Note: the PDK is modified. The flow below ran on IHP SG13G2 with a modified .lib file, in which the cells' delays, pin capacitances and power were randomly rescaled. The results are therefore not those of the original IHP SG13G2. The other PDK files (.lef, .gds, wire RC) are unchanged.

### config.mk
export PLATFORM = ihp-sg13g2
export DESIGN_NAME = melody_player_flat
export DESIGN_NICKNAME = d
export VERILOG_FILES = /design/src/rtl/melody_player_pkg.sv /design/src/rtl/melody_player_if.sv /design/src/rtl/melody_rom.sv /design/src/rtl/melody_player.sv /design/src/flat_wrapper.sv
export SDC_FILE = /design/constraint.sdc
export NUM_CORES = 1
export LEC_CHECK = 0
export BUFFER_PORTS_ARGS = -buffer_cell sg13g2_buf_4
export CORE_ASPECT_RATIO = 1.25
export CORE_MARGIN = 22
export CORE_UTILIZATION = 35
export CTS_BUF_LIST = sg13g2_buf_8 sg13g2_buf_16
export CTS_CLUSTER_DIAMETER = 40
export DETAILED_ROUTE_END_ITERATION = 7
export LIB_FILES = /design/modified/sg13g2_stdcell_typ_1p20V_25C.lib
export PLACE_DENSITY_LB_ADDON = 0.08
export SLEW_MARGIN = 20
export SYNTH_ARGS = -nofsm -noshare
export SYNTH_HDL_FRONTEND = slang
export SYNTH_HIERARCHICAL = 1
export SYNTH_SLANG_ARGS = --single-unit
### constraint.sdc
create_clock -name clk -period 7.4 [get_ports clk]
set_input_delay 0.74 -clock clk [delete_from_list [all_inputs] [get_ports clk]]
set_output_delay 0.74 -clock clk [all_outputs]
set_load 0.02 [all_outputs]
### src/rtl/melody_player_pkg.sv
// Shared types and constants for the melody player: FSM states, ROM entry
// layout and the note-code to buzzer-key lookup.
package melody_player_pkg;

  typedef enum logic [2:0] {
    S_IDLE,
    S_FETCH,
    S_PLAY,
    S_GAP,
    S_DONE
  } state_t;

  localparam int         ENTRY_W    = 12;
  localparam logic [3:0] REST_CODE  = 4'd0;
  localparam logic [3:0] END_CODE   = 4'd15;
  localparam logic [7:0] KEY_SILENT = 8'hFF;

  // Active-low key codes indexed by note code; the end marker maps to silence.
  localparam logic [7:0] KEY_LUT [16] = '{
    8'hFF,                                            // rest
    8'hFE, 8'hFD, 8'hFB, 8'hF7, 8'hEF, 8'hDF, 8'hBF,  // low 1..7
    8'h7F,                                            // high 1
    8'h7E, 8'h7D, 8'h7B, 8'h77, 8'h6F, 8'h5F,         // high 2..7
    8'hFF                                             // end marker
  };

  function automatic logic [7:0] code_to_key(input logic [3:0] code);
    return (code == REST_CODE || code == END_CODE) ? KEY_SILENT : KEY_LUT[code];
  endfunction

  // Note length in clk cycles; a zero beat count still plays one beat.
  function automatic logic [31:0] note_cycles(input logic [7:0] beats,
                                              input logic [31:0] beat_cycles);
    logic [7:0] b;
    b = (beats == 8'd0) ? 8'd1 : beats;
    return {24'd0, b} * beat_cycles;
  endfunction

endpackage

### src/rtl/melody_player_if.sv
// Control/status bundle between a host and the melody player.
interface melody_player_if #(
  parameter int AW = 6
);
  logic          start;
  logic          stop;
  logic          loop_en;
  logic [7:0]    key;
  logic          busy;
  logic          done;
  logic [AW-1:0] note_idx;

  modport master (output start, stop, loop_en, input key, busy, done, note_idx);
  modport slave  (input start, stop, loop_en, output key, busy, done, note_idx);
endinterface

### src/rtl/melody_rom.sv
// Melody storage: one 12-bit entry per address ({code, beats}), registered read.
module melody_rom
  import melody_player_pkg::*;
#(
  parameter int                         DEPTH    = 64,
  parameter int                         AW       = $clog2(DEPTH),
  parameter logic [DEPTH*ENTRY_W-1:0]   CONTENTS = {DEPTH{END_CODE, 8'd0}}
) (
  input  logic               clk,
  input  logic [AW-1:0]      addr,
  output logic [ENTRY_W-1:0] data
);

  // Synchronous read: data for addr is valid the cycle after it is presented.
  always_ff @(posedge clk) begin
    data <= CONTENTS[32'(addr)*ENTRY_W +: ENTRY_W];
  end

endmodule

### src/rtl/melody_player.sv
// Melody sequencer: walks the ROM, holds each note's key for its beat count,
// inserts a silent articulation gap, and loops or finishes at the end marker.
//
// state   | meaning
// --------+-----------------------------------------------------------
// S_IDLE  | silent, waiting for start
// S_FETCH | ROM entry for addr is on rom_data; decode it this cycle
// S_PLAY  | key held, duration counter running down
// S_GAP   | key forced silent for the articulation gap
// S_DONE  | one-cycle done pulse, then back to idle
module melody_player
  import melody_player_pkg::*;
#(
  parameter int                       BEAT_CYCLES = 3125000,
  parameter int                       GAP_CYCLES  = 250000,
  parameter int                       DEPTH       = 64,
  parameter logic [DEPTH*ENTRY_W-1:0] ROM_TABLE   =
    {{(DEPTH-3){END_CODE, 8'd0}}, 12'h304, 12'h202, 12'h102}
) (
  input  logic           clk,
  input  logic           rst,
  melody_player_if.slave bus
);

  localparam int            AW        = $clog2(DEPTH);
  localparam logic [31:0]   BEAT_W    = 32'(BEAT_CYCLES);
  localparam logic [31:0]   GAP_W     = 32'(GAP_CYCLES);
  localparam logic [AW-1:0] LAST_ADDR = AW'(DEPTH-1);

  state_t        state, state_d, adv_state;
  logic [AW-1:0] addr, addr_d, adv_addr;
  logic [7:0]    key_q, key_d;
  logic [31:0]   cnt, cnt_d;
  logic [11:0]   rom_data;
  logic [3:0]    rom_code;
  logic [7:0]    rom_beats;

  assign rom_code  = rom_data[11:8];
  assign rom_beats = rom_data[7:0];

  // The ROM is addressed with the next address so the entry is already
  // registered on its output during the single FETCH cycle.
  melody_rom #(
    .DEPTH   (DEPTH),
    .AW      (AW),
    .CONTENTS(ROM_TABLE)
  ) u_rom (
    .clk (clk),
    .addr(addr_d),
    .data(rom_data)
  );

  // Successor after a finished note: next entry, or end-of-melody handling
  // when the address would wrap past the last ROM entry.
  always_comb begin
    adv_state = S_FETCH;
    adv_addr  = addr + AW'(1);
    if (addr == LAST_ADDR) begin
      adv_addr  = '0;
      adv_state = bus.loop_en ? S_FETCH : S_DONE;
    end
  end

  // Next-state, address, key and counter logic; stop overrides everything.
  always_comb begin
    state_d = state;
    addr_d  = addr;
    key_d   = key_q;
    cnt_d   = cnt;
    unique case (state)
      S_IDLE: begin
        if (bus.start) begin
          state_d = S_FETCH;
          addr_d  = '0;
        end
      end
      S_FETCH: begin
        if (rom_code == END_CODE) begin
          addr_d  = '0;
          state_d = bus.loop_en ? S_FETCH : S_DONE;
        end else begin
          state_d = S_PLAY;
          key_d   = code_to_key(rom_code);
          cnt_d   = note_cycles(rom_beats, BEAT_W) - 32'd1;
        end
      end
      S_PLAY: begin
        if (cnt != 32'd0) begin
          cnt_d = cnt - 32'd1;
        end else begin
          key_d = KEY_SILENT;
          if (GAP_CYCLES == 0) begin
            state_d = adv_state;
            addr_d  = adv_addr;
          end else begin
            state_d = S_GAP;
            cnt_d   = GAP_W - 32'd1;
          end
        end
      end
      S_GAP: begin
        if (cnt != 32'd0) begin
          cnt_d = cnt - 32'd1;
        end else begin
          state_d = adv_state;
          addr_d  = adv_addr;
        end
      end
      S_DONE: begin
        state_d = S_IDLE;
      end
      default: begin
        state_d = S_IDLE;
        key_d   = KEY_SILENT;
      end
    endcase
    if (bus.stop) begin
      state_d = S_IDLE;
      addr_d  = '0;
      key_d   = KEY_SILENT;
      cnt_d   = '0;
    end
  end

  // State, address, key and counter registers; reset silences the key at once.
  always_ff @(posedge clk or posedge rst) begin
    if (rst) begin
      state <= S_IDLE;
      addr  <= '0;
      key_q <= KEY_SILENT;
      cnt   <= '0;
    end else begin
      state <= state_d;
      addr  <= addr_d;
      key_q <= key_d;
      cnt   <= cnt_d;
    end
  end

  assign bus.key      = key_q;
  assign bus.busy     = (state != S_IDLE);
  assign bus.done     = (state == S_DONE);
  assign bus.note_idx = addr;

endmodule
### src/flat_wrapper.sv
// flat-port wrapper written by rule: the top's interface ports become plain ports
module melody_player_flat import melody_player_pkg::*;
#(
  parameter int                       BEAT_CYCLES = 3125000,
  parameter int                       GAP_CYCLES  = 250000,
  parameter int                       DEPTH       = 64,
  parameter logic [DEPTH*ENTRY_W-1:0] ROM_TABLE   =
    {{(DEPTH-3){END_CODE, 8'd0}}, 12'h304, 12'h202, 12'h102}
)
  (clk, rst, bus_start, bus_stop, bus_loop_en, bus_key, bus_busy, bus_done, bus_note_idx);
  melody_player_if bus_i ();
  input  logic clk;
  input  logic rst;
  input wire logic [$bits(bus_i.start)-1:0] bus_start;
  input wire logic [$bits(bus_i.stop)-1:0] bus_stop;
  input wire logic [$bits(bus_i.loop_en)-1:0] bus_loop_en;
  output wire logic [$bits(bus_i.key)-1:0] bus_key;
  output wire logic [$bits(bus_i.busy)-1:0] bus_busy;
  output wire logic [$bits(bus_i.done)-1:0] bus_done;
  output wire logic [$bits(bus_i.note_idx)-1:0] bus_note_idx;
  assign bus_i.start = bus_start;
  assign bus_i.stop = bus_stop;
  assign bus_i.loop_en = bus_loop_en;
  assign bus_key = bus_i.key;
  assign bus_busy = bus_i.busy;
  assign bus_done = bus_i.done;
  assign bus_note_idx = bus_i.note_idx;
  melody_player #(.BEAT_CYCLES(BEAT_CYCLES), .GAP_CYCLES(GAP_CYCLES), .DEPTH(DEPTH), .ROM_TABLE(ROM_TABLE)) u_core (.clk(clk), .rst(rst), .bus(bus_i));
endmodule
### ihp-sg13g2_excerpts/config.mk
# Excerpt of ihp-sg13g2/config.mk
# A value set with ?= is a default, which the design's own settings replace.
export DONT_USE_CELLS += \
sg13g2_lgcp_1 \
sg13g2_sighold \
sg13g2_slgcp_1 \
sg13g2_dfrbp_2
export CORE_MARGIN ?= 17.5
export PLACE_DENSITY ?= 0.65
export MIN_ROUTING_LAYER    ?= Metal2
export MAX_ROUTING_LAYER    ?= Metal5
### ihp-sg13g2_excerpts/tech.lef
# Excerpt of ihp-sg13g2/lef/sg13g2_tech.lef
LAYER Metal2
  TYPE ROUTING ;
  DIRECTION VERTICAL ;
  PITCH 0.48 ;
  WIDTH 0.20 ;
END Metal2
LAYER Metal3
  TYPE ROUTING ;
  DIRECTION HORIZONTAL ;
  PITCH 0.42 ;
  WIDTH 0.20 ;
END Metal3
LAYER Metal4
  TYPE ROUTING ;
  DIRECTION VERTICAL ;
  PITCH 0.48 ;
  WIDTH 0.20 ;
END Metal4
LAYER Metal5
  TYPE ROUTING ;
  DIRECTION HORIZONTAL ;
  PITCH 0.42 ;
  WIDTH 0.20 ;
END Metal5
# Excerpt of ihp-sg13g2/lef/sg13g2_stdcell.lef
SITE CoreSite
  CLASS CORE ;
  SIZE 0.48 BY 3.78 ;
END CoreSite
### ihp-sg13g2_excerpts/setRC.tcl
# Excerpt of ihp-sg13g2/setRC.tcl
# Resistance in kohm and capacitance in pF, per um of wire. Final timing uses extracted values instead.
set_layer_rc -layer Metal2 -resistance 2.53519E-03 -capacitance 1.69121E-04
set_layer_rc -layer Metal3 -resistance 1.54329E-03 -capacitance 1.82832E-04
set_layer_rc -layer Metal4 -resistance 6.31424E-04 -capacitance 1.66454E-04
set_layer_rc -layer Metal5 -resistance 6.84051E-04 -capacitance 8.57431E-05
set_wire_rc -signal -resistance 2.07259E-03 -capacitance 1.73072E-04
set_wire_rc -clock -resistance 2.48603E-03 -capacitance 1.44812E-04
### ihp-sg13g2_excerpts/modified/cells.lib
/* Modified .lib (not the original IHP SG13G2 values) */
/* An excerpt, not the whole library; the values are the modified ones that the flow read. Cells:
   for some kinds of gate, the type with the most instances after synthesis (run 1). It also covers
   part of the worst setup path after synthesis (run 1). Delay tables are given for some arcs of
   that path, cut to the rows and columns near its slews and loads. Where several tables fit an
   arc's edges, the slowest sets its delay; tables that set no delay on this path are left out.
   Further tables are examples, with their first few index points only. Other cells, attributes and
   tables are omitted. */
/* /design/modified/sg13g2_stdcell_typ_1p20V_25C.lib (modified) */
library (sg13g2_stdcell_typ_1p20V_25C) {
  delay_model : table_lookup;
  capacitive_load_unit (1,pf);
  leakage_power_unit : "1pW";
  time_unit : "1ns";
  voltage_unit : "1V";
  nom_voltage : 1.2;
  power_lut_template (POWER_7x7ds1) {
    variable_1 : input_transition_time;
    variable_2 : total_output_net_capacitance;
  }
  lu_table_template (TIMING_DELAY_7x7ds1) {
    variable_1 : input_net_transition;
    variable_2 : total_output_net_capacitance;
  }
  power_lut_template (passive_POWER_7x1ds1) {
    variable_1 : input_transition_time;
  }
  cell (sg13g2_a21oi_1) {
    area : 9.072;
    cell_leakage_power : 48.0803;
    pin (Y) {
      direction : "output";
      function : "!((A1*A2)+B1)";
      max_capacitance : 0.3;
    }
    pin (A1) {
      direction : "input";
      capacitance : 0.0029235;
    }
    pin (A2) {
      direction : "input";
      capacitance : 0.00295801;
    }
    pin (B1) {
      direction : "input";
      capacitance : 0.00279194;
    }
  }
  cell (sg13g2_a22oi_1) {
    area : 10.8486;
    pin (Y) {
      direction : "output";
      function : "!((A1*A2)+(B1*B2))";
      max_capacitance : 0.3;
      timing () {
        related_pin : "A2";
        timing_sense : negative_unate;
        timing_type : combinational;
        when : "(A1 * B1)";
        cell_rise (TIMING_DELAY_7x7ds1) {
          index_1 ("0.0186, 0.0966");
          index_2 ("0.001, 0.0234, 0.039");
          values ( \
            "0.0552523, 0.172953, 0.253478", \
            "0.0822935, 0.203356, 0.284378" \
          );
        }
      }
    }
    pin (A1) {
      direction : "input";
      capacitance : 0.0030105;
    }
    pin (A2) {
      direction : "input";
      capacitance : 0.00300282;
    }
    pin (B1) {
      direction : "input";
      capacitance : 0.00294673;
    }
    pin (B2) {
      direction : "input";
      capacitance : 0.00292493;
    }
  }
  cell (sg13g2_and2_1) {
    area : 9.072;
    cell_leakage_power : 57.7962;
    pin (X) {
      direction : "output";
      function : "(A*B)";
      max_capacitance : 0.3;
      timing () {
        related_pin : "A";
        timing_sense : positive_unate;
        timing_type : combinational;
        cell_rise (TIMING_DELAY_7x7ds1) {
          index_1 ("0.0966, 0.174, 0.3294");
          index_2 ("0.001, 0.0234");
          values ( \
            "0.142806, 0.243955", \
            "0.173436, 0.275783", \
            "0.216726, 0.323302" \
          );
        }
      }
    }
    pin (A) {
      direction : "input";
      capacitance : 0.00269511;
    }
    pin (B) {
      direction : "input";
      capacitance : 0.00268829;
    }
  }
  cell (sg13g2_buf_1) {
    area : 7.2576;
    cell_leakage_power : 67.2934;
    pin (X) {
      direction : "output";
      function : "A";
      max_capacitance : 0.3;
    }
    pin (A) {
      direction : "input";
      capacitance : 0.00248973;
    }
  }
  cell (sg13g2_buf_2) {
    area : 9.072;
    pin (X) {
      direction : "output";
      function : "A";
      max_capacitance : 0.6;
      timing () {
        related_pin : "A";
        timing_sense : positive_unate;
        timing_type : combinational;
        cell_rise (TIMING_DELAY_7x7ds1) {
          index_1 ("0.0186, 0.0966");
          index_2 ("0.001, 0.0468");
          values ( \
            "0.0712067, 0.160277", \
            "0.118756, 0.209198" \
          );
        }
      }
    }
    pin (A) {
      direction : "input";
      capacitance : 0.00288119;
    }
  }
  cell (sg13g2_dfrbpq_1) {
    area : 48.9888;
    cell_leakage_power : 204.206;
    pin (Q) {
      direction : "output";
      function : "IQ";
      max_capacitance : 0.3;
      timing () {
        related_pin : "CLK";
        timing_sense : non_unate;
        timing_type : rising_edge;
        cell_fall (TIMING_DELAY_7x7ds1) {
          index_1 ("0.0186, 0.0966");
          index_2 ("0.001, 0.0234");
          values ( \
            "0.135771, 0.184024", \
            "0.168867, 0.217231" \
          );
        }
      }
    }
    pin (CLK) {
      direction : "input";
      capacitance : 0.00249271;
      internal_power () {
        rise_power (passive_POWER_7x1ds1) {
          index_1 ("0.0186, 0.0966");
          values ( \
            "0.013698, 0.013219" \
          );
        }
      }
    }
    pin (D) {
      direction : "input";
      capacitance : 0.00127766;
    }
    pin (RESET_B) {
      direction : "input";
      capacitance : 0.00457799;
    }
    ff (IQ,IQN) {
      clear : "RESET_B'";
      clocked_on : "CLK";
      next_state : "D";
    }
  }
  cell (sg13g2_inv_1) {
    area : 5.4432;
    cell_leakage_power : 42.2121;
    pin (Y) {
      direction : "output";
      function : "!(A)";
      max_capacitance : 0.3;
      timing () {
        related_pin : "A";
        timing_sense : negative_unate;
        timing_type : combinational;
        cell_rise (TIMING_DELAY_7x7ds1) {
          index_1 ("0.0186, 0.0966, 0.174");
          index_2 ("0.001, 0.0234");
          values ( \
            "0.0201534, 0.083199", \
            "0.0390367, 0.124831", \
            "0.0484701, 0.157809" \
          );
        }
      }
    }
    pin (A) {
      direction : "input";
      capacitance : 0.00229396;
    }
  }
  cell (sg13g2_mux2_1) {
    area : 18.144;
    cell_leakage_power : 147.803;
    pin (X) {
      direction : "output";
      function : "(!S*A0)+(S*A1)";
      max_capacitance : 0.3;
      timing () {
        related_pin : "A0";
        timing_sense : positive_unate;
        timing_type : combinational;
        cell_rise (TIMING_DELAY_7x7ds1) {
          index_1 ("0.0186, 0.0966");
          index_2 ("0.001, 0.0234, 0.039");
          values ( \
            "0.0738744, 0.139909, 0.181417", \
            "0.107082, 0.173428, 0.215026" \
          );
        }
      }
    }
    pin (A0) {
      direction : "input";
      capacitance : 0.00294738;
    }
    pin (A1) {
      direction : "input";
      capacitance : 0.00305769;
    }
    pin (S) {
      direction : "input";
      capacitance : 0.00535333;
    }
  }
  cell (sg13g2_nand2_1) {
    area : 7.2576;
    cell_leakage_power : 69.0588;
    pin (Y) {
      direction : "output";
      function : "!(A*B)";
      max_capacitance : 0.3;
    }
    pin (A) {
      direction : "input";
      capacitance : 0.00227988;
    }
    pin (B) {
      direction : "input";
      capacitance : 0.00235271;
    }
  }
  cell (sg13g2_nand4_1) {
    area : 10.8864;
    pin (Y) {
      direction : "output";
      function : "!(A*B*C*D)";
      max_capacitance : 0.3;
      timing () {
        related_pin : "A";
        timing_sense : negative_unate;
        timing_type : combinational;
        cell_fall (TIMING_DELAY_7x7ds1) {
          index_1 ("0.0186, 0.0966, 0.174");
          index_2 ("0.001, 0.0234");
          values ( \
            "0.0748563, 0.309435", \
            "0.109102, 0.353046", \
            "0.133231, 0.396596" \
          );
        }
      }
    }
    pin (A) {
      direction : "input";
      capacitance : 0.00226811;
    }
    pin (B) {
      direction : "input";
      capacitance : 0.00237817;
    }
    pin (C) {
      direction : "input";
      capacitance : 0.00239297;
    }
    pin (D) {
      direction : "input";
      capacitance : 0.00236948;
    }
  }
  cell (sg13g2_nor2_1) {
    area : 7.2576;
    cell_leakage_power : 44.7787;
    pin (Y) {
      direction : "output";
      function : "!(A+B)";
      max_capacitance : 0.3;
    }
    pin (A) {
      direction : "input";
      capacitance : 0.00325353;
    }
    pin (B) {
      direction : "input";
      capacitance : 0.00312339;
    }
  }
  cell (sg13g2_nor4_2) {
    area : 21.7728;
    pin (Y) {
      direction : "output";
      function : "!(A+B+C+D)";
      max_capacitance : 0.6;
      timing () {
        related_pin : "C";
        timing_sense : negative_unate;
        timing_type : combinational;
        cell_rise (TIMING_DELAY_7x7ds1) {
          index_1 ("0.0186, 0.0966");
          index_2 ("0.001, 0.0468");
          values ( \
            "0.0933194, 0.373836", \
            "0.117468, 0.400482" \
          );
        }
      }
    }
    pin (A) {
      direction : "input";
      capacitance : 0.006162;
    }
    pin (B) {
      direction : "input";
      capacitance : 0.00611736;
    }
    pin (C) {
      direction : "input";
      capacitance : 0.0060691;
    }
    pin (D) {
      direction : "input";
      capacitance : 0.00592135;
    }
  }
  cell (sg13g2_o21ai_1) {
    area : 9.072;
    cell_leakage_power : 79.7832;
    pin (Y) {
      direction : "output";
      function : "!((A1+A2)*B1)";
      max_capacitance : 0.3;
      timing () {
        related_pin : "A2";
        timing_sense : negative_unate;
        timing_type : combinational;
        cell_fall (TIMING_DELAY_7x7ds1) {
          index_1 ("0.0186, 0.0966");
          index_2 ("0.001, 0.0234");
          values ( \
            "0.0346037, 0.117632", \
            "0.0550577, 0.148492" \
          );
        }
      }
      internal_power () {
        related_pin : "B1";
        rise_power (POWER_7x7ds1) {
          index_1 ("0.0186, 0.0966, 0.174");
          index_2 ("0.001, 0.0234, 0.039");
          values ( \
            "0.00124282, 0.0016197, 0.00161411", \
            "0.00113027, 0.00144649, 0.00147509", \
            "0.00123908, 0.00134034, 0.0014404" \
          );
        }
      }
    }
    pin (A1) {
      direction : "input";
      capacitance : 0.00269724;
    }
    pin (A2) {
      direction : "input";
      capacitance : 0.00267248;
    }
    pin (B1) {
      direction : "input";
      capacitance : 0.0025677;
    }
  }
  cell (sg13g2_or2_1) {
    area : 9.072;
    cell_leakage_power : 49.4048;
    pin (X) {
      direction : "output";
      function : "(A+B)";
      max_capacitance : 0.3;
    }
    pin (A) {
      direction : "input";
      capacitance : 0.00182687;
    }
    pin (B) {
      direction : "input";
      capacitance : 0.00169987;
    }
  }
  cell (sg13g2_or3_1) {
    area : 12.7008;
    pin (X) {
      direction : "output";
      function : "(A+B+C)";
      max_capacitance : 0.3;
      timing () {
        related_pin : "C";
        timing_sense : positive_unate;
        timing_type : combinational;
        cell_fall (TIMING_DELAY_7x7ds1) {
          index_1 ("0.0186, 0.0966");
          index_2 ("0.001, 0.0234");
          values ( \
            "0.12841, 0.21359", \
            "0.161088, 0.247011" \
          );
        }
      }
    }
    pin (A) {
      direction : "input";
      capacitance : 0.00191973;
    }
    pin (B) {
      direction : "input";
      capacitance : 0.00187045;
    }
    pin (C) {
      direction : "input";
      capacitance : 0.00177828;
    }
  }
  cell (sg13g2_tiehi) {
    area : 7.2576;
    cell_leakage_power : 30.775;
    pin (L_HI) {
      direction : "output";
      function : "1";
    }
  }
  cell (sg13g2_xnor2_1) {
    area : 14.5152;
    cell_leakage_power : 120.756;
    pin (Y) {
      direction : "output";
      function : "!(A^B)";
      max_capacitance : 0.3;
      timing () {
        related_pin : "A";
        timing_sense : non_unate;
        timing_type : combinational;
        cell_rise (TIMING_DELAY_7x7ds1) {
          index_1 ("0.0186, 0.0966, 0.174");
          index_2 ("0.001, 0.0234");
          values ( \
            "0.0658193, 0.225562", \
            "0.0991447, 0.264485", \
            "0.119847, 0.298104" \
          );
        }
      }
      internal_power () {
        related_pin : "B";
        rise_power (POWER_7x7ds1) {
          index_1 ("0.0186, 0.0966");
          index_2 ("0.001, 0.0234, 0.039");
          values ( \
            "0.00986378, 0.00982278, 0.009599", \
            "0.00944566, 0.00964115, 0.00959364" \
          );
        }
      }
    }
    pin (A) {
      direction : "input";
      capacitance : 0.0047223;
    }
    pin (B) {
      direction : "input";
      capacitance : 0.00427418;
    }
  }
}
Results with the modified .lib:
* Yosys cells after proc, flatten, opt, wreduce, memory -nomap -nowiden *
Memory sizes are Yosys's and may differ from the RTL's.
Index checks and enable logic that the tools add are counted.

operators by class
  equal/unequal tests = 12
  add/subtract/negate cells = 3
  order comparisons = 1
  bitwise gates (word level) = 1
  muxes and demuxes = 27
  shifts and indexed selects = 1
  reduce and logical (&&, ||, !) cells = 11
  $mul = 2

operators with widths
  cell                                                                            count
  768-bit by 11-bit indexed part select with 12-bit output, first input constant  1
  32-bit two-way mux                                                              4
  32-bit one-hot mux with 3 select lines                                          1
  8-bit two-way mux                                                               7
  32-bit nonzero test                                                             1
  32-bit by 1-bit subtractor with 32-bit output, second input constant            1
  30-bit by 1-bit subtractor with 31-bit output, second input constant            1
  6-bit two-way mux                                                               5
  8-bit by 19-bit multiplier with 27-bit output, second input constant            1
  8-bit one-hot mux with 3 select lines                                           1
  3-bit two-way mux                                                               7
  6-bit one-hot mux with 3 select lines                                           1
  3-bit inequality test, second input constant                                    4
  3-bit one-hot mux with 4 select lines                                           1
  3-bit AND reduction                                                             3
  8-bit logical NOT                                                               1
  6-bit by 2-bit multiplier with 8-bit output, second input constant              1
  6-bit by 1-bit adder with 6-bit output, second input constant                   1
  3-bit by 2-bit equality test with 1-bit output, second input constant           2
  6-bit equality test, second input constant                                      1
  5-bit >= comparator, second input constant                                      1
  4-bit NOT with 5-bit output                                                     1
  4-bit equality test, second input constant                                      1
  4-bit logical NOT                                                               1
  other kinds (9)                                                                 9

word-level totals
  word-level logic and storage cells = 64
  ROM bits = 128
  output and inout bits = 16
  bits of input ports = 5
  memories = 1
  bits in registers = 61

memory list
  memory            depth  bits a word  rd ports  clocked after memory_dff  wr ports  RTL line                 RTL
  (name not given)  16     8            1         0                         0         melody_player_pkg.sv:28  return (code == REST_CODE || code == END_CODE) ? KEY_SILENT : KEY_LUT[code];

* Logic depth before layout (Yosys ltp) *
Gate-level depths: netlist (run 1).

  depth after elaboration = 8
  mapped depth = 19
  gate-level depth less buffers = 15

* By module *
The synthesis (run 1) kept the hierarchy.

by module, submodules not included
  module         sequential area each (um^2)  area an instance (um^2)  cells an instance  instances
  melody_player  2,400.5                      11,978.9                 1,028              1
  melody_rom     244.9                        404.6                    23                 1

* Worst setup path before layout (run 1) *
No wires, ideal clock.

  kind = flip-flop to flip-flop
  start = register u_core.cnt[0]
  end = register u_core.u_rom.data[9]
  period minus slack after synthesis = 2,797 ps
  data required time = 7,289 ps
  library setup time = 111 ps
  arrival time = 2,686 ps
  path slack = 4,603 ps
  cell stages (with the launch flop) = 18
  cells stage by stage = dfrbpq_1 > or3_1 > buf_2 > nor4_2 > nand4_1 > buf_1 > nor4_2 > and2_1 > buf_2 > and2_1 > and2_1 > and2_1 > and3_1 > o21ai_1 > a22oi_1 > nor2_1 > or3_2 > or4_1

between the ends
  longest elaborated chain between the ends = 6

ends and longest elaborated chain
  what                                                      RTL line              RTL
  start: declaration                                        melody_player.sv:33   logic [31:0] cnt, cnt_d;
  start signal: assignment                                  melody_player.sv:136  cnt <= cnt_d;
  32-bit nonzero test                                       melody_player.sv:102  if (cnt != 32'd0) begin
  6-bit two-way mux                                         melody_player.sv:102
  6-bit one-hot mux with 3 select lines                     melody_player.sv:70   unique case (state)
  6-bit two-way mux                                         melody_player.sv:117  if (bus.stop) begin
  net u_core.addr_d[5]                                      melody_player.sv:31   logic [AW-1:0] addr, addr_d, adv_addr;
  6-bit by 2-bit multiplier with 8-bit output               melody_rom.sv:16      data <= CONTENTS[32'(addr)*ENTRY_W +: ENTRY_W];
  768-bit by 11-bit indexed part select with 12-bit output  melody_rom.sv:16
  end signal: assignment                                    melody_rom.sv:16
  end: declaration                                          melody_rom.sv:11      output logic [ENTRY_W-1:0] data

The timed path passes the listed nets, and every way through them passes these cells.
A chain may end at the register's enable or synchronous reset.

* Worst setup path in the final report (run 1) *
Same ends and word-level chain as after synthesis.

* The excerpt's cells in the synthesized netlist (run 1) *
cells by type
  cell              count  area of all instances (um^2)
  o21ai_1           141    1,279.2
  nand2_1           107    776.6
  nor2_1            96     696.7
  a21oi_1           76     689.5
  xnor2_1           68     987.0
  buf_1             66     479.0
  dfrbpq_1          54     2,645.4
  a22oi_1           41     444.8
  inv_1             38     206.8
  and2_1            32     290.3
  buf_2             22     199.6
  or2_1             16     145.2
  mux2_1            14     254.0
  nand4_1           10     108.9
  or3_1             9      114.3
  nor4_2            2      43.5
  tiehi             1      7.3
  other types (20)  258    3,015.5
  all cells         1,051  12,383.5

* Slew, load and delay along the worst setup path after synthesis (run 1) *
No wires, ideal clock.

launch
  kind = flip-flop to flip-flop
  clock arrival at the launching flip-flop = 0.0000 ns

arc by arc
  cell      arc       transitions   input slew (ns)  fanout  load capacitance (pF)  arc delay (ns)
  dfrbpq_1  CLK to Q  rise to fall  0.0000           6       0.0163                 0.1608
  or3_1     C to X    fall to fall  0.0514           1       0.0028                 0.1491
  buf_2     A to X    fall to fall  0.0388           5       0.0185                 0.1195
  nor4_2    C to Y    fall to rise  0.0528           5       0.0128                 0.1767
  nand4_1   A to Y    rise to fall  0.1735           1       0.0025                 0.1502
  buf_1     A to X    fall to fall  0.1181           5       0.0154                 0.1620
  nor4_2    C to Y    fall to rise  0.0739           4       0.0111                 0.1726
  and2_1    A to X    rise to rise  0.1604           1       0.0029                 0.1769
  buf_2     A to X    rise to rise  0.0453           9       0.0236                 0.1316
  and2_1    B to X    rise to rise  0.0756           3       0.0086                 0.1695
  and2_1    B to X    rise to rise  0.0733           3       0.0086                 0.1681
  and2_1    B to X    rise to rise  0.0733           4       0.0110                 0.1791
  and3_1    C to X    rise to rise  0.0865           1       0.0028                 0.1949
  o21ai_1   A2 to Y   rise to fall  0.0493           1       0.0030                 0.0502
  a22oi_1   A2 to Y   fall to rise  0.0478           1       0.0032                 0.0771
  nor2_1    B to Y    rise to fall  0.0624           3       0.0063                 0.0504
  or3_2     B to X    fall to fall  0.0598           4       0.0093                 0.2211
  or4_1     D to X    fall to fall  0.0580           1       0.0013                 0.1766

end of the path
  arrival time = 2.6864 ns
  data required time = 7.2895 ns
  path slack = 4.6030 ns

Results with the modified .lib:
==> results of run 1 <==
## how the worst min path moves through the flow
stage                                  from           endpoint  slack (ns)  cells after the start
after global routing         u_core/cnt[31]     u_core/cnt[31]        0.28                      1
final                     u_core/bus.key[4]  u_core/bus.key[4]        0.26                      2
after detailed placement  u_core/bus.key[4]  u_core/bus.key[4]        0.25                      2
after global placement    u_core/bus.key[4]  u_core/bus.key[4]        0.25                      2
after floorplan               u_core/cnt[5]      u_core/cnt[5]        0.23                      2
after CTS                 u_core/bus.key[4]  u_core/bus.key[4]        0.26                      2
## tightest hold or removal path: cells and delay by family, from the launching register on
| kind | cells | cell delay, ns |
|---|---|---|
| AOI/OAI and AO/OA | 1 | 0.03 |
| and+or+nand+nor | 1 | 0.04 |
| DFF | 1 | 0.16 |
## where the power goes
| part | internal, W | total [W] | switching [W] |
|---|---|---|---|
| Sequential | 0.000613 | 0.000651 | 0.0000385 |
| Combinational | 0.000222 | 0.000570 | 0.000348 |
| Clock | 0.000116 | 0.000186 | 0.0000690 |
| Total | 0.000951 | 0.00141 | 0.000455 |
## cell usage after synthesis (5+ instances only)
| cell type | instances |
|---|---|
| sg13g2_xnor2_1 | 68 |
| sg13g2_buf_1 | 66 |
| sg13g2_nor2_1 | 96 |
| sg13g2_or2_1 | 16 |
| sg13g2_xor2_1 | 22 |
| sg13g2_inv_1 | 38 |
| sg13g2_mux2_1 | 14 |
| sg13g2_buf_2 | 22 |
| sg13g2_buf_4 | 8 |
| sg13g2_and3_1 | 8 |
| sg13g2_a21o_1 | 31 |
| sg13g2_nand2b_1 | 37 |
| sg13g2_nand2_1 | 107 |
| sg13g2_a22oi_1 | 41 |
| sg13g2_nor4_1 | 15 |
| sg13g2_or4_1 | 5 |
| sg13g2_nand3_1 | 22 |
| sg13g2_or3_1 | 9 |
| sg13g2_and2_1 | 32 |
| sg13g2_nand4_1 | 10 |
| sg13g2_nor3_1 | 32 |
| sg13g2_a21oi_1 | 76 |
| sg13g2_dfrbpq_1 | 54 |
| sg13g2_o21ai_1 | 141 |
| sg13g2_nor2b_1 | 30 |
| sg13g2_a221oi_1 | 31 |
## logic make-up (layout without fill, tap and decap cells)
family                    after synthesis  in the layout  synth area share
and+or+nand+nor                       431            431             0.302
AOI/OAI and AO/OA                     320            320             0.263
buffers and inverters                 139            104            0.0922
xor gates and xnor gates               90             90             0.105
DFF                                    54             54             0.214
muxes                                  15             15            0.0221
other                                   2             11           0.00117
## cell type report
| type | count | area, um2 | area share |
|---|---|---|---|
| timing repair buffer | 55 | 544 | 0.0443 |
| clock buffer | 9 | 212 | 0.0173 |
| multi-input combinational | 856 | 8580 | 0.699 |
| inverter | 38 | 207 | 0.0168 |
| sequential | 54 | 2650 | 0.215 |
| tie | 11 | 79.8 | 0.00650 |
| clock inverter | 2 | 10.9 | 0.000886 |
## registers in the layout (all words and copies together), names as in the netlist
register,flops
u_core/cnt,32
u_core/bus.key,8
u_core/bus.note_idx,6
u_core/u_rom/data,5
u_core/state,3
## per-layer routing
metal / wire, um / global-route usage / up-vias
Metal4: 2010 / 0.00475 / 2
Metal2: 16400 / 0.204 / 3525
Metal1: - / - / 3607
Metal5: 1 / 0 / -
Metal3: 12800 / 0.110 / 237
## through the flow
stage               hold slack, ns  worst slack (ns)  utilization  cells  instance area (um2)
finish                       0.258              4.12        0.352   1025                12300
global route                 0.279              3.68        0.352   1025                12300
CTS                          0.260              4.08        0.352   1025                12300
detailed placement           0.249              4.11        0.345   1014                12100
global placement             0.250              4.10        0.345   1014                12100
floorplan                    0.235              4.60            -   1060                12500
## layout by cell type (no fill, tap or decap), types with 5 or more instances in the layout
cell type / netlist / routed
sg13g2_o21ai_1: 141 / 141
sg13g2_nand2_1: 107 / 107
sg13g2_nor2_1: 96 / 96
sg13g2_a21oi_1: 76 / 76
sg13g2_xnor2_1: 68 / 68
sg13g2_dfrbpq_1: 54 / 54
sg13g2_a22oi_1: 41 / 41
sg13g2_inv_1: 38 / 40
sg13g2_nand2b_1: 37 / 37
sg13g2_buf_1: 66 / 35
sg13g2_and2_1: 32 / 32
sg13g2_nor3_1: 32 / 32
sg13g2_a21o_1: 31 / 31
sg13g2_a221oi_1: 31 / 31
sg13g2_nor2b_1: 30 / 30
sg13g2_xor2_1: 22 / 22
sg13g2_nand3_1: 22 / 22
sg13g2_buf_4: 8 / 20
sg13g2_or2_1: 16 / 16
sg13g2_nor4_1: 15 / 15
sg13g2_mux2_1: 14 / 14
sg13g2_nand4_1: 10 / 10
sg13g2_buf_8: 4 / 9
sg13g2_or3_1: 9 / 9
sg13g2_and3_1: 8 / 8
sg13g2_tielo: 1 / 6
sg13g2_or4_1: 5 / 5
sg13g2_tiehi: 1 / 5
==> impl_results.html, run 1 <==
<table>
<tr><th>Metric</th><th>Value</th></tr>
<tr><th colspan="2">Run status</th></tr>
<tr><td>Status</td><td>completed</td></tr>
<tr><th colspan="2">Placed design</th></tr>
<tr><td>Count of buffers from port buffering</td><td>20</td></tr>
<tr><td>Routability-driven placement congestion ratio</td><td>0.475</td></tr>
<tr><td>Detailed Place HPWL</td><td>24.6 mm</td></tr>
<tr><th colspan="2">Timing</th></tr>
<tr><td># setup viols final</td><td>0</td></tr>
<tr><td>Number of max-fanout violations in the final report</td><td>0</td></tr>
<tr><td>Sum of negative setup slack</td><td>0 ns</td></tr>
<tr><td>Max Clock Skew</td><td>0.00396 ns</td></tr>
<tr><td>Time the final worst path needs with I/O delays and setup</td><td>3.28 ns</td></tr>
<tr><td>Headroom to the max-slew limit</td><td>0.799</td></tr>
<tr><td>Measured slew at the worst slew-check pin</td><td>0.504 ns</td></tr>
<tr><td>Setup repair after global routing missed its margin</td><td>no</td></tr>
<tr><td>Final Hold Violating Endpoints</td><td>0</td></tr>
<tr><td>Number of pins with negative max-slew slack in the final report</td><td>0</td></tr>
<tr><td>Fraction of the cycle the final worst path needs</td><td>0.443</td></tr>
<tr><td>FMAX</td><td>305 MHz</td></tr>
<tr><th colspan="2">Route</th></tr>
<tr><td>Wirelength, routed</td><td>31.2 mm</td></tr>
<tr><td># DRC</td><td>0</td></tr>
<tr><td>Detailed-route via count</td><td>7371</td></tr>
<tr><td>Post-DRT Antenna Nets</td><td>0</td></tr>
<tr><td>Via density per instance</td><td>7.19</td></tr>
<tr><td>First-pass DRT Iterations</td><td>5</td></tr>
<tr><td>Average routed wire per standard cell</td><td>30.4 um</td></tr>
<tr><td>Initial detailed-routing violation count</td><td>555</td></tr>
<tr><th colspan="2">Critical path</th></tr>
<tr><td>Worst-path maximum fanout</td><td>6</td></tr>
<tr><td>CP endpoint</td><td>u_core/u_rom/data[9]</td></tr>
<tr><td>Arrival time worst endpoint</td><td>3.42 ns</td></tr>
<tr><td>Worst Path Class, Setup</td><td>flip-flop to flip-flop</td></tr>
<tr><td>Required @ worst endpoint</td><td>7.54 ns</td></tr>
<tr><td>Critical Path Slowest Stage Cell</td><td>sg13g2_nand4_1</td></tr>
<tr><td>Most repeated library cell on the critical path</td><td>sg13g2_and2_1</td></tr>
<tr><td>Worst path top cell family by delay</td><td>simple AND/OR/NAND/NOR gates</td></tr>
<tr><td>Endpoint of the most critical register-to-register path</td><td>u_core/u_rom/data[9]</td></tr>
<tr><td>CP endpoint kind</td><td>flip-flop</td></tr>
<tr><td>Worst-path cell chain</td><td>or3_1 &gt; nor4_2 &gt; nand4_1 &gt; nor4_2 &gt; and2_1 &gt; and2_1 &gt; and2_1 &gt; and2_1 &gt; nand2_1 &gt; nand2b_1 &gt; nand3_1 &gt; o21ai_1 &gt; nor2_1 &gt; or3_2 &gt; or4_1</td></tr>
<tr><td>Slowest cell delay on critical path</td><td>0.44 ns</td></tr>
<tr><td>Path length in cells of the critical path</td><td>15</td></tr>
<tr><td>Worst-case reg-to-reg path depth</td><td>15</td></tr>
<tr><td>FF-to-FF Start</td><td>u_core/cnt[0]</td></tr>
<tr><td>Type of origin of the critical path</td><td>flip-flop</td></tr>
<tr><td>Worst setup path start</td><td>u_core/cnt[0]</td></tr>
<tr><td>Flop-to-flop setup slack</td><td>4.12 ns</td></tr>
<tr><td>Critical path buffers and inverters</td><td>0</td></tr>
<tr><th colspan="2">Power and ir drop</th></tr>
<tr><td>Power density over the cells</td><td>115 nW/um2</td></tr>
<tr><td>Leakage dissipation</td><td>764 nW</td></tr>
<tr><td>Sum of internal, switching and leakage power</td><td>0.00141 W</td></tr>
<tr><td>Worst-case vdd ir drop</td><td>2280 uV</td></tr>
<tr><th colspan="2">GRT</th></tr>
<tr><td>Maximum number of pins on one net before global-route repair</td><td>48</td></tr>
<tr><td>Global Route Usage Sum</td><td>0.0771</td></tr>
<tr><td>Wire length of the first global-routing pass</td><td>48.1 mm</td></tr>
<tr><td>Via count of the first global-routing pass</td><td>7058</td></tr>
<tr><td>Overflow left after global routing</td><td>0</td></tr>
<tr><td>Number of antenna violations at the first check in global routing</td><td>0</td></tr>
<tr><th colspan="2">Yosys</th></tr>
<tr><td>Synth top area cells</td><td>sg13g2_dfrbpq_1 (21%), sg13g2_o21ai_1 (10%), sg13g2_xnor2_1 (8.0%)</td></tr>
<tr><td>Dominant synthesized flop cell</td><td>sg13g2_dfrbpq_1</td></tr>
<tr><td>Area of the mapped netlist</td><td>12400 um2</td></tr>
<tr><td>Syn avg cell area</td><td>11.8 um2</td></tr>
<tr><td>Seq/Total Area, Yosys</td><td>0.214</td></tr>
<tr><td>Synth area leader</td><td>sg13g2_dfrbpq_1</td></tr>
<tr><td>Number of distinct library cell variants in the gate-level netlist after synthesis</td><td>37</td></tr>
<tr><td>Synthesis warning total</td><td>5</td></tr>
<tr><td>Number of instances in the synthesized netlist</td><td>1051</td></tr>
<tr><td>Top cell type's share of synthesized area</td><td>0.214</td></tr>
<tr><td>Seq cells post-synth</td><td>54</td></tr>
<tr><th colspan="2">Worst hold path</th></tr>
<tr><td>Worst hold path type</td><td>flip-flop to flip-flop</td></tr>
<tr><th colspan="2">Final layout</th></tr>
<tr><td>Nets</td><td>1030</td></tr>
<tr><td>Layout-stage area growth over the synthesis result</td><td>-0.820%</td></tr>
<tr><td>Share of layout cells above drive strength 1</td><td>0.0341</td></tr>
<tr><td>Number of filler cells placed in the layout</td><td>2431</td></tr>
<tr><td>Count of inserted antenna diode cells</td><td>0</td></tr>
<tr><th colspan="2">Floorplanning</th></tr>
<tr><td>Die area</td><td>54000 um2</td></tr>
<tr><td>Well tap count</td><td>0</td></tr>
<tr><td>Boundary pin count</td><td>21</td></tr>
<tr><td>Height of the die</td><td>254 um</td></tr>
<tr><td>Die outline width</td><td>212 um</td></tr>
<tr><td>Initial Utilization</td><td>0.355</td></tr>
<tr><td>Number of rows created at floorplan</td><td>55</td></tr>
<tr><td>Floorplan core area</td><td>34900 um2</td></tr>
<tr><th colspan="2">Clock network</th></tr>
<tr><td>Count of cells resized by post-cts repair</td><td>0</td></tr>
<tr><td>Number of buffers added for setup after CTS</td><td>0</td></tr>
<tr><td>Hold buffer count at CTS</td><td>0</td></tr>
<tr><td>Inserted Clock Buffers</td><td>9</td></tr>
<tr><td>Max H-tree Level</td><td>3</td></tr>
<tr><td>Clock transition at the registers of the reported paths</td><td>0.04 ns</td></tr>
<tr><td>Sink Count</td><td>54</td></tr>
<tr><td>CTS max path bufs</td><td>2</td></tr>
<tr><td>Clock latency at the later pin of the worst-skew pair</td><td>0.25 ns</td></tr>
<tr><td>Clock root buffer master</td><td>sg13g2_buf_8</td></tr>
<tr><td>TritonCTS clock tree</td><td>built</td></tr>
<tr><th colspan="2">Run</th></tr>
<tr><td>Max-cap violations</td><td>0</td></tr>
</table>
Note: power is estimated with default switching activity, not from simulation.
==> run 2: changes to the inputs <==
clock period = 2.7 ns   (was 7.4 ns; I/O delays follow)
Results with the modified .lib:
==> run 2 against run 1 <==
Routed wire length is 3.8% higher. Final cell count rose by 7.2%. Clock-buffer cell count did not move. Clock skew increased by 0.0010 ns. Die area did not move. Utilization rose by 2.0 points. Critical path depth down 1. Cell area grew 5.8%. Global-route usage grew 0.23 points. First-iteration DRC count is 17% lower. Largest cell class unchanged. Largest power group unchanged.
==> impl_results.html, run 2 (synthesis results as in run 1) <==
<table>
<tr><th>Metric</th><th>Value</th></tr>
<tr><th colspan="2">Route</th></tr>
<tr><td>Via density per instance</td><td>6.88 (-4.3%)</td></tr>
<tr><td>First-pass DRT Iterations</td><td>5 (unchanged)</td></tr>
<tr><td>Routed Metal3 length</td><td>13.1 mm (+2.6%)</td></tr>
<tr><td>Post-DRT Antenna Nets</td><td>0 (unchanged)</td></tr>
<tr><td>Wire length on Metal2</td><td>17.5 mm (+7.0%)</td></tr>
<tr><td>Metal4 wire length</td><td>1.70 mm (-16%)</td></tr>
<tr><td>Top sig layer</td><td>Metal5</td></tr>
<tr><td># DRC</td><td>0 (unchanged)</td></tr>
<tr><td>Initial detailed-routing violation count</td><td>458 (-17%)</td></tr>
<tr><td>Detailed-route via count</td><td>7561 (+2.6%)</td></tr>
<tr><td>Wirelength, routed</td><td>32.3 mm (+3.8%)</td></tr>
<tr><td>Average routed wire per standard cell</td><td>29.4 um (-3.2%)</td></tr>
<tr><th colspan="2">Timing</th></tr>
<tr><td>Final Hold Violating Endpoints</td><td>0 (unchanged)</td></tr>
<tr><td>Number of pins with negative max-slew slack in the final report</td><td>0 (unchanged)</td></tr>
<tr><td>FMAX</td><td>397 MHz (+30%)</td></tr>
<tr><td>Slack of the critical path</td><td>0.181 ns (-3.94 ns)</td></tr>
<tr><td>Number of max-fanout violations in the final report</td><td>0 (unchanged)</td></tr>
<tr><td>Setup repair after global routing missed its margin</td><td>yes</td></tr>
<tr><td>Fraction of the cycle the final worst path needs</td><td>0.933 (+0.490)</td></tr>
<tr><td>Time the final worst path needs with I/O delays and setup</td><td>2.52 ns (-0.756 ns)</td></tr>
<tr><td>Max Clock Skew</td><td>0.00497 ns (+0.00102 ns)</td></tr>
<tr><td>Measured slew at the worst slew-check pin</td><td>0.505 ns (+0.00158 ns)</td></tr>
<tr><td>Headroom to the max-slew limit</td><td>0.798 (about the same)</td></tr>
<tr><td># setup viols final</td><td>0 (unchanged)</td></tr>
<tr><th colspan="2">Clock network</th></tr>
<tr><td>Inserted Clock Buffers</td><td>9 (unchanged)</td></tr>
<tr><td>Clock root buffer master</td><td>sg13g2_buf_8</td></tr>
<tr><td>TritonCTS clock tree</td><td>built</td></tr>
<tr><td>CTS max path bufs</td><td>2 (unchanged)</td></tr>
<tr><td>Hold buffer count at CTS</td><td>0 (unchanged)</td></tr>
<tr><td>Clock transition at the registers of the reported paths</td><td>0.04 ns (about the same)</td></tr>
<tr><td>Clock latency at the later pin of the worst-skew pair</td><td>0.24 ns (about the same)</td></tr>
<tr><td>Max H-tree Level</td><td>3 (unchanged)</td></tr>
<tr><td>Sink Count</td><td>54 (unchanged)</td></tr>
<tr><th colspan="2">Final layout</th></tr>
<tr><td>Post-Layout Inst Area</td><td>13000 um2 (+5.8%)</td></tr>
<tr><td>Register with the most flip-flops</td><td>u_core/cnt</td></tr>
<tr><td>Most frequent standard cell in the layout excluding fill and tap cells</td><td>sg13g2_o21ai_1</td></tr>
<tr><td>Share of layout cells above drive strength 1</td><td>0.0591 (+0.0250)</td></tr>
<tr><td>Number of flip-flops in the largest register</td><td>32 (unchanged)</td></tr>
<tr><td>Core Util, Final</td><td>0.372 (+0.0203)</td></tr>
<tr><td>Leading cell types in the layout, fill and taps excluded</td><td>sg13g2_o21ai_1 (141), sg13g2_nand2_1 (106), sg13g2_nor2_1 (96), sg13g2_buf_1 (88), sg13g2_a21oi_1 (74)</td></tr>
<tr><td>Nets</td><td>1099 (+6.7%)</td></tr>
<tr><td>Number of filler cells placed in the layout</td><td>2444 (+0.53%)</td></tr>
<tr><td>Layout-stage area growth over the synthesis result</td><td>4.89%</td></tr>
<tr><td>Count of inserted antenna diode cells</td><td>0 (unchanged)</td></tr>
<tr><th colspan="2">Critical path</th></tr>
<tr><td>Worst-case reg-to-reg path depth</td><td>14 (-1)</td></tr>
<tr><td>Required @ worst endpoint</td><td>2.84 ns (-4.70 ns)</td></tr>
<tr><td>Arrival time worst endpoint</td><td>2.66 ns (-0.76 ns)</td></tr>
<tr><td>Worst-path maximum fanout</td><td>4 (-2)</td></tr>
<tr><td>Type of origin of the critical path</td><td>flip-flop</td></tr>
<tr><td>Worst Path Class, Setup</td><td>flip-flop to flip-flop</td></tr>
<tr><td>CP endpoint kind</td><td>flip-flop</td></tr>
<tr><th colspan="2">Floorplanning</th></tr>
<tr><td>Boundary pin count</td><td>21 (unchanged)</td></tr>
<tr><td>Well tap count</td><td>0 (unchanged)</td></tr>
<tr><td>Floorplan core area</td><td>34900 um2 (unchanged)</td></tr>
<tr><td>Height of the die</td><td>254 um (unchanged)</td></tr>
<tr><td>Number of rows created at floorplan</td><td>55 (unchanged)</td></tr>
<tr><td>Die area</td><td>54000 um2 (unchanged)</td></tr>
<tr><td>Die outline width</td><td>212 um (unchanged)</td></tr>
<tr><td>Initial Utilization</td><td>0.355 (unchanged)</td></tr>
<tr><th colspan="2">GRT</th></tr>
<tr><td>Maximum number of pins on one net before global-route repair</td><td>48 (unchanged)</td></tr>
<tr><td>Global Route Usage Sum</td><td>0.0794 (+0.00234)</td></tr>
<tr><td>Number of antenna violations at the first check in global routing</td><td>0 (unchanged)</td></tr>
<tr><td>Overflow left after global routing</td><td>0 (unchanged)</td></tr>
<tr><td>Via count of the first global-routing pass</td><td>7185 (+1.8%)</td></tr>
<tr><td>Wire length of the first global-routing pass</td><td>49.4 mm (+2.7%)</td></tr>
<tr><th colspan="2">Worst hold path</th></tr>
<tr><td>Depth of the worst hold-timing path</td><td>2 (unchanged)</td></tr>
<tr><td>Worst hold path type</td><td>input pin to flip-flop</td></tr>
<tr><th colspan="2">Run status</th></tr>
<tr><td>Status</td><td>completed</td></tr>
<tr><th colspan="2">Placed design</th></tr>
<tr><td>Count of buffers from port buffering</td><td>20 (unchanged)</td></tr>
<tr><td>Placement-stage worst setup slack</td><td>0.0340 ns (-4.07 ns)</td></tr>
<tr><td>Routability-driven placement congestion ratio</td><td>0.465 (-2.1%)</td></tr>
<tr><td>Detailed Place HPWL</td><td>25.4 mm (+3.1%)</td></tr>
<tr><td>Placement-stage cell area</td><td>12500 um2 (+3.7%)</td></tr>
<tr><th colspan="2">Run</th></tr>
<tr><td>Max-cap violations</td><td>0 (unchanged)</td></tr>
<tr><th colspan="2">Power and ir drop</th></tr>
<tr><td>Power density over the cells</td><td>311 nW/um2 (+170%)</td></tr>
<tr><td>Worst-case vdd ir drop</td><td>4230 uV (+85%)</td></tr>
<tr><td>Leakage dissipation</td><td>743 nW (-2.7%)</td></tr>
</table>
==> run 2: per-stage QoR <==
stage | instances | TNS [ns] | hold WS [ns] | power (W)
after detailed placement | 1071 | 0 | 0.251 | 0.00341
after global routing | 1099 | -0.0575 | 0.160 | 0.00431
after global placement | 1071 | 0 | 0.252 | 0.00342
final | 1099 | 0 | 0.186 | 0.00404
after floorplan | 1060 | -0.0652 | 0.235 | 0.00300
after CTS | 1087 | 0 | 0.166 | 0.00394
==> run 2: per-layer routing <==
metal | global-route usage | up-vias
Metal4 | 0.00147 | 4
Metal1 | - | 3758
Metal5 | 0 | -
Metal2 | 0.214 | 3579
Metal3 | 0.113 | 220
==> run 2: final cells by class <==
cell class / count / area, um2 / area share
Multi-Input combinational cell: 856 / 8680 / 0.668
Sequential cell: 54 / 2650 / 0.204
Timing Repair Buffer: 124 / 1120 / 0.0865
Clock buffer: 9 / 212 / 0.0163
Inverter: 38 / 207 / 0.0159
Tie cell: 11 / 79.8 / 0.00615
Clock inverter: 7 / 38.1 / 0.00293
==> run 2: what timing repair did <==
item,CTS,global route
setup buffers,0,12
setup endpoints to repair,0,12
resized for setup,0,24
hold endpoints to repair,0,0
==> run 2: power by group <==
part           internal (W)  switching, W
sequential          0.00168      0.000107
clock              0.000325      0.000198
combinational      0.000708       0.00102
==> run 2: path summary, 6_finish.rpt <==
check                               from              endpoint  slack [ns]
hold / removal               bus_loop_en       u_core/state[2]        0.19
max in group asynchronous            rst     u_core/bus.key[1]        1.74
hold reg to reg            u_core/cnt[5]         u_core/cnt[5]        0.26
setup reg to reg           u_core/cnt[9]  u_core/u_rom/data[9]        0.18
min in group asynchronous            rst        u_core/cnt[16]        0.32
setup / recovery           u_core/cnt[9]  u_core/u_rom/data[9]        0.18
==> run 2: worst max-delay path, stage by stage (launching register included) <==
cell and delay [ns]:
sg13g2_dfrbpq_1 0.18, sg13g2_nor4_2 0.18, sg13g2_and2_1 0.19, sg13g2_nand4_1 0.21, sg13g2_nor4_2 0.16, sg13g2_and2_1 0.20
sg13g2_and2_1 0.16, sg13g2_and2_1 0.15, sg13g2_and2_1 0.18, sg13g2_and3_1 0.19, sg13g2_o21ai_1 0.05, sg13g2_a22oi_1 0.09
sg13g2_nor2_1 0.05, sg13g2_or3_2 0.22, sg13g2_or4_1 0.19
==> run 3: changes to the inputs <==
clock period = 2.73 ns   (was 2.7 ns; I/O delays follow)
Results with the modified .lib:
==> run 3 against run 2 <==
Die area unchanged. Setup slack got worse by 0.083 ns. Routed wire length decreased by 1.2%. Clock-buffer cell count unchanged. Clock power decreased by 1%. Via count decreased by 2.2%. Final cell count decreased by 1.0%. First-iteration DRC count increased by 13%. Combinational power about the same. Clock skew decreased by 0.0013 ns.
==> impl_results.html, run 3 (synthesis results as in run 1) <==
<table>
<tr><th>Metric</th><th>Value</th></tr>
<tr><th colspan="2">Critical path</th></tr>
<tr><td>Worst-path maximum fanout</td><td>4 (unchanged)</td></tr>
<tr><td>CP endpoint kind</td><td>flip-flop</td></tr>
<tr><td>Required @ worst endpoint</td><td>2.87 ns (+0.03 ns)</td></tr>
<tr><td>Worst-case reg-to-reg path depth</td><td>14 (unchanged)</td></tr>
<tr><td>Arrival time worst endpoint</td><td>2.77 ns (+0.11 ns)</td></tr>
<tr><td>Flop-to-flop setup slack</td><td>0.1 ns (-0.08 ns)</td></tr>
<tr><td>Endpoint of the most critical register-to-register path</td><td>u_core/u_rom/data[8]</td></tr>
<tr><td>Most repeated library cell on the critical path</td><td>sg13g2_and2_1</td></tr>
<tr><td>FF-to-FF Start</td><td>u_core/cnt[2]</td></tr>
<tr><td>Worst path top cell family by delay</td><td>simple AND/OR/NAND/NOR gates</td></tr>
<tr><td>Critical path buffers and inverters</td><td>0 (unchanged)</td></tr>
<tr><td>Worst-path cell chain</td><td>or3_1 &gt; nor4_2 &gt; nand4_1 &gt; nor4_2 &gt; and2_1 &gt; and2_1 &gt; and2_1 &gt; and2_2 &gt; and3_1 &gt; o21ai_1 &gt; a22oi_1 &gt; nor2_1 &gt; or3_2 &gt; or4_1</td></tr>
<tr><td>Slowest cell delay on critical path</td><td>0.26 ns (+0.04 ns)</td></tr>
<tr><td>Critical Path Slowest Stage Cell</td><td>sg13g2_nand4_1</td></tr>
<tr><td>Type of origin of the critical path</td><td>flip-flop</td></tr>
<tr><td>Worst Path Class, Setup</td><td>flip-flop to flip-flop</td></tr>
<tr><th colspan="2">Timing</th></tr>
<tr><td>Time the final worst path needs with I/O delays and setup</td><td>2.63 ns (+0.113 ns)</td></tr>
<tr><td>Setup repair after global routing missed its margin</td><td>yes</td></tr>
<tr><td>Max Clock Skew</td><td>0.00362 ns (-0.00135 ns)</td></tr>
<tr><td>Slack of the critical path</td><td>0.0975 ns (-0.0834 ns)</td></tr>
<tr><td>Measured slew at the worst slew-check pin</td><td>0.490 ns (-0.0155 ns)</td></tr>
<tr><td>FMAX</td><td>380 MHz (-4.3%)</td></tr>
<tr><td>Fraction of the cycle the final worst path needs</td><td>0.964 (+0.0313)</td></tr>
<tr><td>Number of pins with negative max-slew slack in the final report</td><td>0 (unchanged)</td></tr>
<tr><td>Headroom to the max-slew limit</td><td>0.805 (+0.00617)</td></tr>
<tr><td>Number of max-fanout violations in the final report</td><td>0 (unchanged)</td></tr>
<tr><td>Final Hold Violating Endpoints</td><td>0 (unchanged)</td></tr>
<tr><td># setup viols final</td><td>0 (unchanged)</td></tr>
<tr><th colspan="2">Clock network</th></tr>
<tr><td>CTS max path bufs</td><td>2 (unchanged)</td></tr>
<tr><td>Clock root buffer master</td><td>sg13g2_buf_8</td></tr>
<tr><td>Max H-tree Level</td><td>3 (unchanged)</td></tr>
<tr><td>Inserted Clock Buffers</td><td>9 (unchanged)</td></tr>
<tr><td>Sink Count</td><td>54 (unchanged)</td></tr>
<tr><td>Clock latency at the later pin of the worst-skew pair</td><td>0.24 ns (about the same)</td></tr>
<tr><td>TritonCTS clock tree</td><td>built</td></tr>
<tr><td>Hold buffer count at CTS</td><td>0 (unchanged)</td></tr>
<tr><td>Clock transition at the registers of the reported paths</td><td>0.04 ns (about the same)</td></tr>
<tr><th colspan="2">Floorplanning</th></tr>
<tr><td>Height of the die</td><td>254 um (unchanged)</td></tr>
<tr><td>Die outline width</td><td>212 um (unchanged)</td></tr>
<tr><td>Well tap count</td><td>0 (unchanged)</td></tr>
<tr><td>Initial Utilization</td><td>0.355 (unchanged)</td></tr>
<tr><td>Boundary pin count</td><td>21 (unchanged)</td></tr>
<tr><td>Die area</td><td>54000 um2 (unchanged)</td></tr>
<tr><td>Number of rows created at floorplan</td><td>55 (unchanged)</td></tr>
<tr><td>Floorplan core area</td><td>34900 um2 (unchanged)</td></tr>
<tr><th colspan="2">Placed design</th></tr>
<tr><td>Placement-stage worst setup slack</td><td>0.0459 ns (+0.0118 ns)</td></tr>
<tr><td>Instance count after placement with tap cells included</td><td>1062 (-0.84%)</td></tr>
<tr><td>Routability-driven placement congestion ratio</td><td>0.468 (+0.71%)</td></tr>
<tr><td>Placement-stage cell area</td><td>12400 um2 (-0.54%)</td></tr>
<tr><td>Count of buffers from port buffering</td><td>20 (unchanged)</td></tr>
<tr><td>Detailed Place HPWL</td><td>25.2 mm (-0.86%)</td></tr>
<tr><th colspan="2">Route</th></tr>
<tr><td>Post-DRT Antenna Nets</td><td>0 (unchanged)</td></tr>
<tr><td>First-pass DRT Iterations</td><td>5 (unchanged)</td></tr>
<tr><td>Wirelength, routed</td><td>31.9 mm (-1.2%)</td></tr>
<tr><td>Detailed-route via count</td><td>7391 (-2.2%)</td></tr>
<tr><td># DRC</td><td>0 (unchanged)</td></tr>
<tr><td>Initial detailed-routing violation count</td><td>517 (+13%)</td></tr>
<tr><td>Via density per instance</td><td>6.79 (-1.3%)</td></tr>
<tr><td>Average routed wire per standard cell</td><td>29.3 um (-0.25%)</td></tr>
<tr><th colspan="2">Power and ir drop</th></tr>
<tr><td>Worst-case vdd ir drop</td><td>21800 uV (+420%)</td></tr>
<tr><td>Switch share</td><td>0.325 (-0.00252)</td></tr>
<tr><td>Internal power consumption</td><td>0.00270 W (-0.61%)</td></tr>
<tr><td>Total net switching power</td><td>0.00130 W (-1.7%)</td></tr>
<tr><td>Leakage dissipation</td><td>745 nW (+0.31%)</td></tr>
<tr><td>Sum of internal, switching and leakage power</td><td>0.00400 W (-0.99%)</td></tr>
<tr><td>Combinational share of power</td><td>0.428 (about the same)</td></tr>
<tr><td>Relative contribution of sequential cells to total power</td><td>0.443 (about the same)</td></tr>
<tr><td>Power density over the cells</td><td>310 nW/um2 (-0.18%)</td></tr>
<tr><td>Clock share of power</td><td>0.129 (about the same)</td></tr>
<tr><th colspan="2">Final layout</th></tr>
<tr><td>Leading cell types in the layout, fill and taps excluded</td><td>sg13g2_o21ai_1 (141), sg13g2_nand2_1 (105), sg13g2_nor2_1 (95), sg13g2_buf_1 (81), sg13g2_a21oi_1 (74)</td></tr>
<tr><td>Number of flip-flops in the largest register</td><td>32 (unchanged)</td></tr>
<tr><td>Number of filler cells placed in the layout</td><td>2435 (-0.37%)</td></tr>
<tr><td>Register with the most flip-flops</td><td>u_core/cnt</td></tr>
<tr><td>Count of inserted antenna diode cells</td><td>0 (unchanged)</td></tr>
<tr><td>Post-Layout Inst Area</td><td>12900 um2 (-0.81%)</td></tr>
<tr><td>Nets</td><td>1088 (-1.0%)</td></tr>
<tr><td>Core Util, Final</td><td>0.369 (-0.00301)</td></tr>
<tr><td>Most frequent standard cell in the layout excluding fill and tap cells</td><td>sg13g2_o21ai_1</td></tr>
<tr><td>Layout-stage area growth over the synthesis result</td><td>4.04%</td></tr>
<tr><td>Post-Layout Cell Count</td><td>1088 (-1.0%)</td></tr>
<tr><td>Share of layout cells above drive strength 1</td><td>0.0607 (+0.00152)</td></tr>
<tr><th colspan="2">Worst hold path</th></tr>
<tr><td>Worst hold path type</td><td>input pin to flip-flop</td></tr>
<tr><td>Hold EP</td><td>u_core/state[2]</td></tr>
<tr><td>Depth of the worst hold-timing path</td><td>2 (unchanged)</td></tr>
<tr><td>Critical hold path startpoint</td><td>bus_loop_en</td></tr>
<tr><th colspan="2">GRT</th></tr>
<tr><td>Via count of the first global-routing pass</td><td>7062 (-1.7%)</td></tr>
<tr><td>Global routing usage on Metal2</td><td>0.212 (-0.00221)</td></tr>
<tr><td>Metal3 Usage GRT</td><td>0.110 (-0.00299)</td></tr>
<tr><td>Maximum number of pins on one net before global-route repair</td><td>48 (unchanged)</td></tr>
<tr><td>Overflow left after global routing</td><td>0 (unchanged)</td></tr>
<tr><td>Number of antenna violations at the first check in global routing</td><td>0 (unchanged)</td></tr>
<tr><td>Wire length of the first global-routing pass</td><td>48.5 mm (-1.7%)</td></tr>
<tr><td>Busiest layer in global routing</td><td>Metal2</td></tr>
<tr><td>Metal4 track utilization from global routing</td><td>0.000983 (-0.000491)</td></tr>
<tr><td>Global Route Usage Sum</td><td>0.0780 (-0.00144)</td></tr>
<tr><th colspan="2">Run status</th></tr>
<tr><td>Status</td><td>completed</td></tr>
<tr><th colspan="2">Run</th></tr>
<tr><td>Max-cap violations</td><td>0 (unchanged)</td></tr>
</table>
## run 3: changes by cell type in the layout (fill, tap and decap cells not counted), sizes merged
| cell | previous run | this run |
|---|---|---|
| buf | 133 | 122 |
## run 3: metrics by stage
step / TNS [ns] / hold WS [ns]
floorplan: -0.00523 / 0.235
global route: -0.240 / 0.162
detailed placement: 0 / 0.252
CTS: 0 / 0.170
global placement: 0 / 0.249
finish: 0 / 0.192
## run 3: how the worst max path moves through the flow
stage                              start                    to  slack, ns  cells after the start
floorplan                  u_core/cnt[1]  u_core/u_rom/data[9]     -0.003                     17
detailed placement        u_core/cnt[21]  u_core/u_rom/data[8]       0.05                     15
finish                     u_core/cnt[2]  u_core/u_rom/data[8]        0.1                     14
global route               u_core/cnt[2]  u_core/u_rom/data[9]      -0.08                     15
CTS                       u_core/cnt[21]  u_core/u_rom/data[8]       0.03                     14
global placement    u_core/u_rom/data[2]        u_core/cnt[24]       0.06                     15
## run 3: layout make-up
cell class | instances | area (um2) | area share
tie | 11 | 79.8 | 0.00620
timing repair buffer | 113 | 1020 | 0.0790
clock inverter | 7 | 38.1 | 0.00296
multi-input combinational | 856 | 8680 | 0.673
inverter | 38 | 207 | 0.0161
clock buffer | 9 | 212 | 0.0165
sequential | 54 | 2650 | 0.206
## run 3: what timing repair did
| action | CTS | global route |
|---|---|---|
| endpoints found under the setup margin | 0 | 18 |
| resized for setup | 0 | 22 |
| setup buffers | 0 | 10 |
## run 3: power groups by stage
stage	Sequential, W	Clock, W	Combinational, W
2_1_floorplan	0.00175	0	0.00122
3_3_place_gp	0.00178	0	0.00159
3_5_place_dp	0.00177	0	0.00159
4_1_cts	0.00176	0.000532	0.00159
5_1_grt	0.00179	0.000557	0.00191
6_report	0.00177	0.000518	0.00171
## run 3: layer usage
metal,wire length (um),vias to the layer above
Metal5,15,-
Metal4,1390,2
Metal3,13000,178
Metal2,17600,3482
Metal1,-,3729
